### config.mk
export PLATFORM = ihp-sg13g2
export DESIGN_NAME = hiscore_ram_arbiter
export DESIGN_NICKNAME = d
export VERILOG_FILES = /design/src/rtl/hiscore_ram_arbiter.sv
export SDC_FILE = /design/constraint.sdc
export NUM_CORES = 1
export LEC_CHECK = 0
export BUFFER_PORTS_ARGS = -buffer_cell sg13g2_buf_2
export CAP_MARGIN = 20
export CELL_PAD_IN_SITES_DETAIL_PLACEMENT = 1
export CELL_PAD_IN_SITES_GLOBAL_PLACEMENT = 1
export CORE_ASPECT_RATIO = 0.9
export CORE_MARGIN = 35
export CORE_UTILIZATION = 43
export CTS_CLUSTER_SIZE = 4
export DETAILED_ROUTE_END_ITERATION = 7
export GPL_ROUTABILITY_DRIVEN = 0
export PLACE_DENSITY = 0.86
export SYNTH_ARGS = -nofsm -noshare
export SYNTH_HDL_FRONTEND = slang
export SYNTH_SLANG_ARGS = --single-unit
### constraint.sdc
create_clock -name clk -period 1.6 [get_ports clk]
set_clock_uncertainty 0.05 [all_clocks]
set_input_delay 0.24 -clock clk [delete_from_list [all_inputs] [get_ports clk]]
set_output_delay 0.24 -clock clk [all_outputs]
set_load 0.05 [all_outputs]
### src/rtl/hiscore_ram_arbiter.sv
// Lends the single-port game RAM to the hiscore engine: pause the core, let the bus settle, serve byte accesses, release after an idle hold-off.
// Optional pause-length watchdog: define HISCORE_ARB_WATCHDOG_EN.
module hiscore_ram_arbiter #(
  parameter int          AW        = 10,
  parameter int          SETTLE    = 4,
  parameter int          RD_LAT    = 1,
  parameter int          IDLE_HOLD = 8,
  parameter logic [15:0] WD_LIMIT  = 16'hFFFF
) (
  input  logic          clk,
  input  logic          reset_n,
  input  logic [AW-1:0] cpu_addr,
  input  logic [7:0]    cpu_din,
  input  logic          cpu_we,
  output logic [7:0]    cpu_dout,
  input  logic          hs_req,
  input  logic          hs_we,
  input  logic [AW-1:0] hs_addr,
  input  logic [7:0]    hs_wdata,
  output logic          hs_ack,
  output logic [7:0]    hs_rdata,
  output logic [AW-1:0] ram_addr,
  output logic [7:0]    ram_din,
  output logic          ram_we,
  input  logic [7:0]    ram_dout,
  output logic          pause_cpu,
  output logic          busy,
  output logic          wd_error
);

  typedef enum logic [2:0] {
    S_IDLE, S_PAUSE, S_GRANT, S_ACCESS, S_ACK, S_RELEASE
  } state_t;

  localparam logic [7:0] SETTLE_LD = 8'(SETTLE - 1);
  localparam logic [7:0] RD_LD     = 8'(RD_LAT - 1);
  localparam logic [7:0] IDLE_LD   = 8'(IDLE_HOLD - 1);

  state_t        state, state_nx;
  logic [7:0]    cnt, cnt_nx;
  logic          sel_hs;
  logic          paused;
  logic          req_ok;
  logic          wd_trip;
  logic          wr_first;
  logic          rd_done;
  logic [AW-1:0] addr_l;
  logic [7:0]    wdata_l;
  logic          we_l;
  logic [7:0]    rdata_q;

  assign paused = (state == S_PAUSE) || (state == S_GRANT) ||
                  (state == S_ACCESS) || (state == S_ACK);

`ifdef HISCORE_ARB_WATCHDOG_EN
  logic [15:0] wd_cnt;
  logic        wd_err_q;
  logic        wd_block;

  // After a watchdog release the request must be seen low once before it is honoured again.
  always_ff @(posedge clk or negedge reset_n) begin
    if (!reset_n) begin
      wd_cnt   <= '0;
      wd_err_q <= 1'b0;
      wd_block <= 1'b0;
    end else begin
      wd_cnt <= paused ? wd_cnt + 16'd1 : '0;
      if (wd_trip) begin
        wd_err_q <= 1'b1;
        wd_block <= 1'b1;
      end else if (!hs_req) begin
        wd_block <= 1'b0;
      end
    end
  end

  assign wd_trip  = paused && (wd_cnt == WD_LIMIT - 16'd1);
  assign wd_error = wd_err_q;
  assign req_ok   = hs_req && !wd_block;
`else
  assign wd_trip  = 1'b0;
  assign wd_error = 1'b0;
  assign req_ok   = hs_req;
`endif

  always_ff @(posedge clk or negedge reset_n) begin
    if (!reset_n) begin
      state   <= S_IDLE;
      cnt     <= '0;
      sel_hs  <= 1'b0;
      rdata_q <= '0;
    end else begin
      state  <= state_nx;
      cnt    <= cnt_nx;
      sel_hs <= (state_nx == S_GRANT) || (state_nx == S_ACCESS) || (state_nx == S_ACK);
      if (rd_done) rdata_q <= ram_dout;
    end
  end

  always_ff @(posedge clk) begin
    if (state == S_GRANT && req_ok) begin
      addr_l  <= hs_addr;
      wdata_l <= hs_wdata;
      we_l    <= hs_we;
    end
  end

  // One shared down-counter: settle time, read latency, then idle hold-off.
  always_comb begin
    state_nx = state;
    cnt_nx   = cnt;
    case (state)
      S_IDLE: begin
        if (req_ok) begin
          state_nx = S_PAUSE;
          cnt_nx   = SETTLE_LD;
        end
      end
      S_PAUSE: begin
        if (cnt == 8'd0) state_nx = S_GRANT;
        else             cnt_nx   = cnt - 8'd1;
      end
      S_GRANT: begin
        if (req_ok) begin
          state_nx = S_ACCESS;
          cnt_nx   = RD_LD;
        end else if (cnt == 8'd0) begin
          state_nx = S_RELEASE;
        end else begin
          cnt_nx = cnt - 8'd1;
        end
      end
      S_ACCESS: begin
        if (cnt == 8'd0) state_nx = S_ACK;
        else             cnt_nx   = cnt - 8'd1;
      end
      S_ACK: begin
        state_nx = S_GRANT;
        cnt_nx   = IDLE_LD;
      end
      S_RELEASE: state_nx = S_IDLE;
      default:   state_nx = S_IDLE;
    endcase
    if (wd_trip) state_nx = S_RELEASE;
  end

  always_comb begin
    pause_cpu = paused;
    busy      = (state != S_IDLE);
    hs_ack    = 1'b0;
    wr_first  = 1'b0;
    rd_done   = 1'b0;
    case (state)
      S_ACCESS: wr_first = we_l && (cnt == RD_LD);
      S_ACK: begin
        hs_ack  = !wd_trip;
        rd_done = !we_l && !wd_trip;
      end
      default: ;
    endcase
  end

  // Read data is presented straight from the RAM during the ack cycle, then held.
  assign hs_rdata = rd_done ? ram_dout : rdata_q;
  assign cpu_dout = ram_dout;
  assign ram_addr = sel_hs ? addr_l   : cpu_addr;
  assign ram_din  = sel_hs ? wdata_l  : cpu_din;
  assign ram_we   = sel_hs ? wr_first : cpu_we;

endmodule

==> results.cfg <==
[synthesis]
synth_ff_type = dfrbpq_1
ys_seq_area_share_pct = 51.5
yosysTopAreaCell = dfrbpq_1
synth_area_per_cell_sq_um = 20.7
synth.cell_area_sq_um = 3710
synth.distinct_cells = 33
ys_ff_latch = 39
yosys-top-cells-area = dfrbpq_1 (51%), mux2_1 (23%), buf_8 (2.5%), o21ai_1 (2.0%), buf_1 (1.8%)
synth_top_area_share_pct = 51.5
yosysMostFrequentCell = mux2_1
ys_warn_count = 1
syn_inst = 179
synth_common_cells = mux2_1 (47), dfrbpq_1 (39), buf_1 (9)

[cts]
ctsLongestPathBuffers = 2
cts_inserted_buffers = 9
insertion_delay_ns = 0.23
htreeDepth = 3
hold_buffers = 0
cts_tree = built
clkSinkCount = 39
clk_pin_slew_worst_paths_ns = 0.05
cts_root_buf = buf_4

[sta]
fin_crit_sh_pct = 92.8
holdWs_ns = 0.151
tightest_slew_ns = 0.322
setup_viol = 0
clock.fmax_ghz = 0.674
fin_ws_ns = 0.116
drv_fanout = 0
maxSlewHeadroom_pct = 87.1
setup_tns_ns = 0
rsz0062_at_grt = no
final_hold_viol_count = 0
min_period_ns = 1.48
slew_viol_final = 0

[global_route]
grt_pass1_vias = 1730
grt_antenna_before_repair = 0
track_usage_pct = 4.69
grt_overflow = 0
grt_max_degree = 9
grt_pass1_wl_um = 13100

[route]
antenna_left = 0
first_iter_violations = 83
drc = 0
post_drt_wl_per_cell_um = 32.8
vias = 1576
totalWireLength_um = 9420
drt-pass1-iter-count = 4
routed_via_density = 5.49

[worst_hold_path]
hold-path-endpoint = wdata_l[5]
hp-class = primary input to flop
hold_start = hs_wdata[5]
worstHoldPathCells = 2

[floorplanning]
rows = 22
core_sq_um = 8100
pin_count = 88
n_tap_cell = 0
die_h_um = 158
die-area_sq_um = 26600
start_util_pct = 45.8
die_width_um = 168

[final_layout]
drive_gt1_share_pct = 38.0
nNetsFinal = 337
final_util_pct = 57.6
synthToLayoutAreaGrowth_pct = 25.7
layout.cells.non_filler = 287
num_antenna_cells = 0
fillers = 520

[power_and_ir_drop]
leakage_nw = 217
p_per_area_nw_per_um2 = 1040
p_int_mw = 3.09
clock_power_share_pct = 8.9
seqPwrFrac_pct = 44.3
power_switching_mw = 1.76
vdd_ir_drop_max_uv = 7020
swShare_pct = 36.3
combPwrFrac_pct = 46.9

[worst_setup_path]
rr_endpoint = wdata_l[1]
cp.required_ns = 1.31
end_kind = primary output
worstReg2RegStart = state[2]
rrSetupSlack_ns = 0.39
r2r_cells = 4
arrival_ns = 1.19
critical_path.startpoint_type = flop
criticalPathCategory = flop to primary output
crit_fanout = 8

[status]
status = completed

[placed_design]
hpwl_um = 8020
preCtsSetupSlack_ns = 0.236
dp_cells = 276
port-buffer-count = 86

[run]
drv_cap = 0
## power by group through the flow
| stage | registers, mW | clock network, mW | logic (mW) |
|---|---|---|---|
| global route | 2.19 | 0.479 | 2.44 |
| global placement | 2.16 | 0 | 2.25 |
| CTS | 2.15 | 0.440 | 2.31 |
| floorplan | 2.08 | 0 | 1.79 |
| finish | 2.15 | 0.430 | 2.27 |
| detailed placement | 2.17 | 0 | 2.29 |
## flip-flops by register name, summed over array words and instances (netlist names)
name,count
state,3
wdata_l,8
sel_hs,1
rdata_q,8
addr_l,10
cnt,8
we_l,1
## cell families after synthesis
logic type / Yosys count / synth area share [%]
xor+xnor: 1 / 0.391
other cells: 2 / 0.391
buf+inv: 23 / 6.65
compound gates: 20 / 5.47
simple gates: 47 / 12.7
mux: 47 / 23.0
flops: 39 / 51.5
## cells in the final DEF, fill, tap and decap left out, drive strengths merged
cell and n:
or4 1, o21ai 8, nor3 6, mux2 47
nand2 8, or2 3, a221oi 2, xnor2 1
buf 108, nor2b 4, a21o 1, a21oi 5
nor2 6, tielo 1, nand2b 7, dfrbpq 39
inv 5, a22oi 4, nand3 2, tiehi 19
nand4 2, and2 3, nor4 3, nand3b 2
## cell type report
type | instances | area (sq um) | area share (%)
multi-input combinational | 115 | 1540 | 33.0
sequential | 39 | 1910 | 40.9
clock inverter | 1 | 5.44 | 0.117
timing repair buffer | 99 | 911 | 19.5
inverter | 4 | 21.8 | 0.467
clock buffer | 9 | 131 | 2.80
tie | 20 | 145 | 3.11
## timing repair
| item | in CTS | in global routing |
|---|---|---|
| pin swaps | 0 | 1 |
| setup buffers | 0 | 1 |
| setup endpoints to repair | 8 | 8 |
| gates resized for setup | 1 | 0 |
## layer usage
layer / routed length [um] / up-vias / track usage (%)
Metal2: 5420 / 715 / 12.1
Metal3: 3940 / 13 / 7.20
Metal4: 58 / 0 / 0
Metal5: 0 / - / 0
Metal1: - / 848 / -
## stage by stage
step           power [mW]  area, sq um
5_1_grt              5.11         4670
3_3_place_gp         4.41         4520
3_5_place_dp         4.46         4520
6_report             4.85         4670
4_1_cts              4.90         4660
2_1_floorplan        3.87         3840
## worst max-delay path by stage
| stage | startpoint | endpoint | slack (ns) | cells past startpoint |
|---|---|---|---|---|
| floorplan | state[1] | hs_rdata[0] | 0.40 | 6 |
| global placement | state[0] | hs_rdata[0] | 0.32 | 5 |
| detailed placement | state[0] | hs_rdata[1] | 0.24 | 5 |
| CTS | state[0] | hs_rdata[1] | 0.01 | 5 |
| global route | cnt[0] | ram_we | 0.03 | 5 |
| finish | state[0] | hs_rdata[0] | 0.12 | 5 |
## worst max-delay path: stages (launching register included)
cell,delay [ns]
dfrbpq_1,0.23
nor2_2,0.11
nand2_2,0.08
or2_2,0.22
mux2_1,0.17
buf_2,0.16
Power figures use the tool's default switching activity.
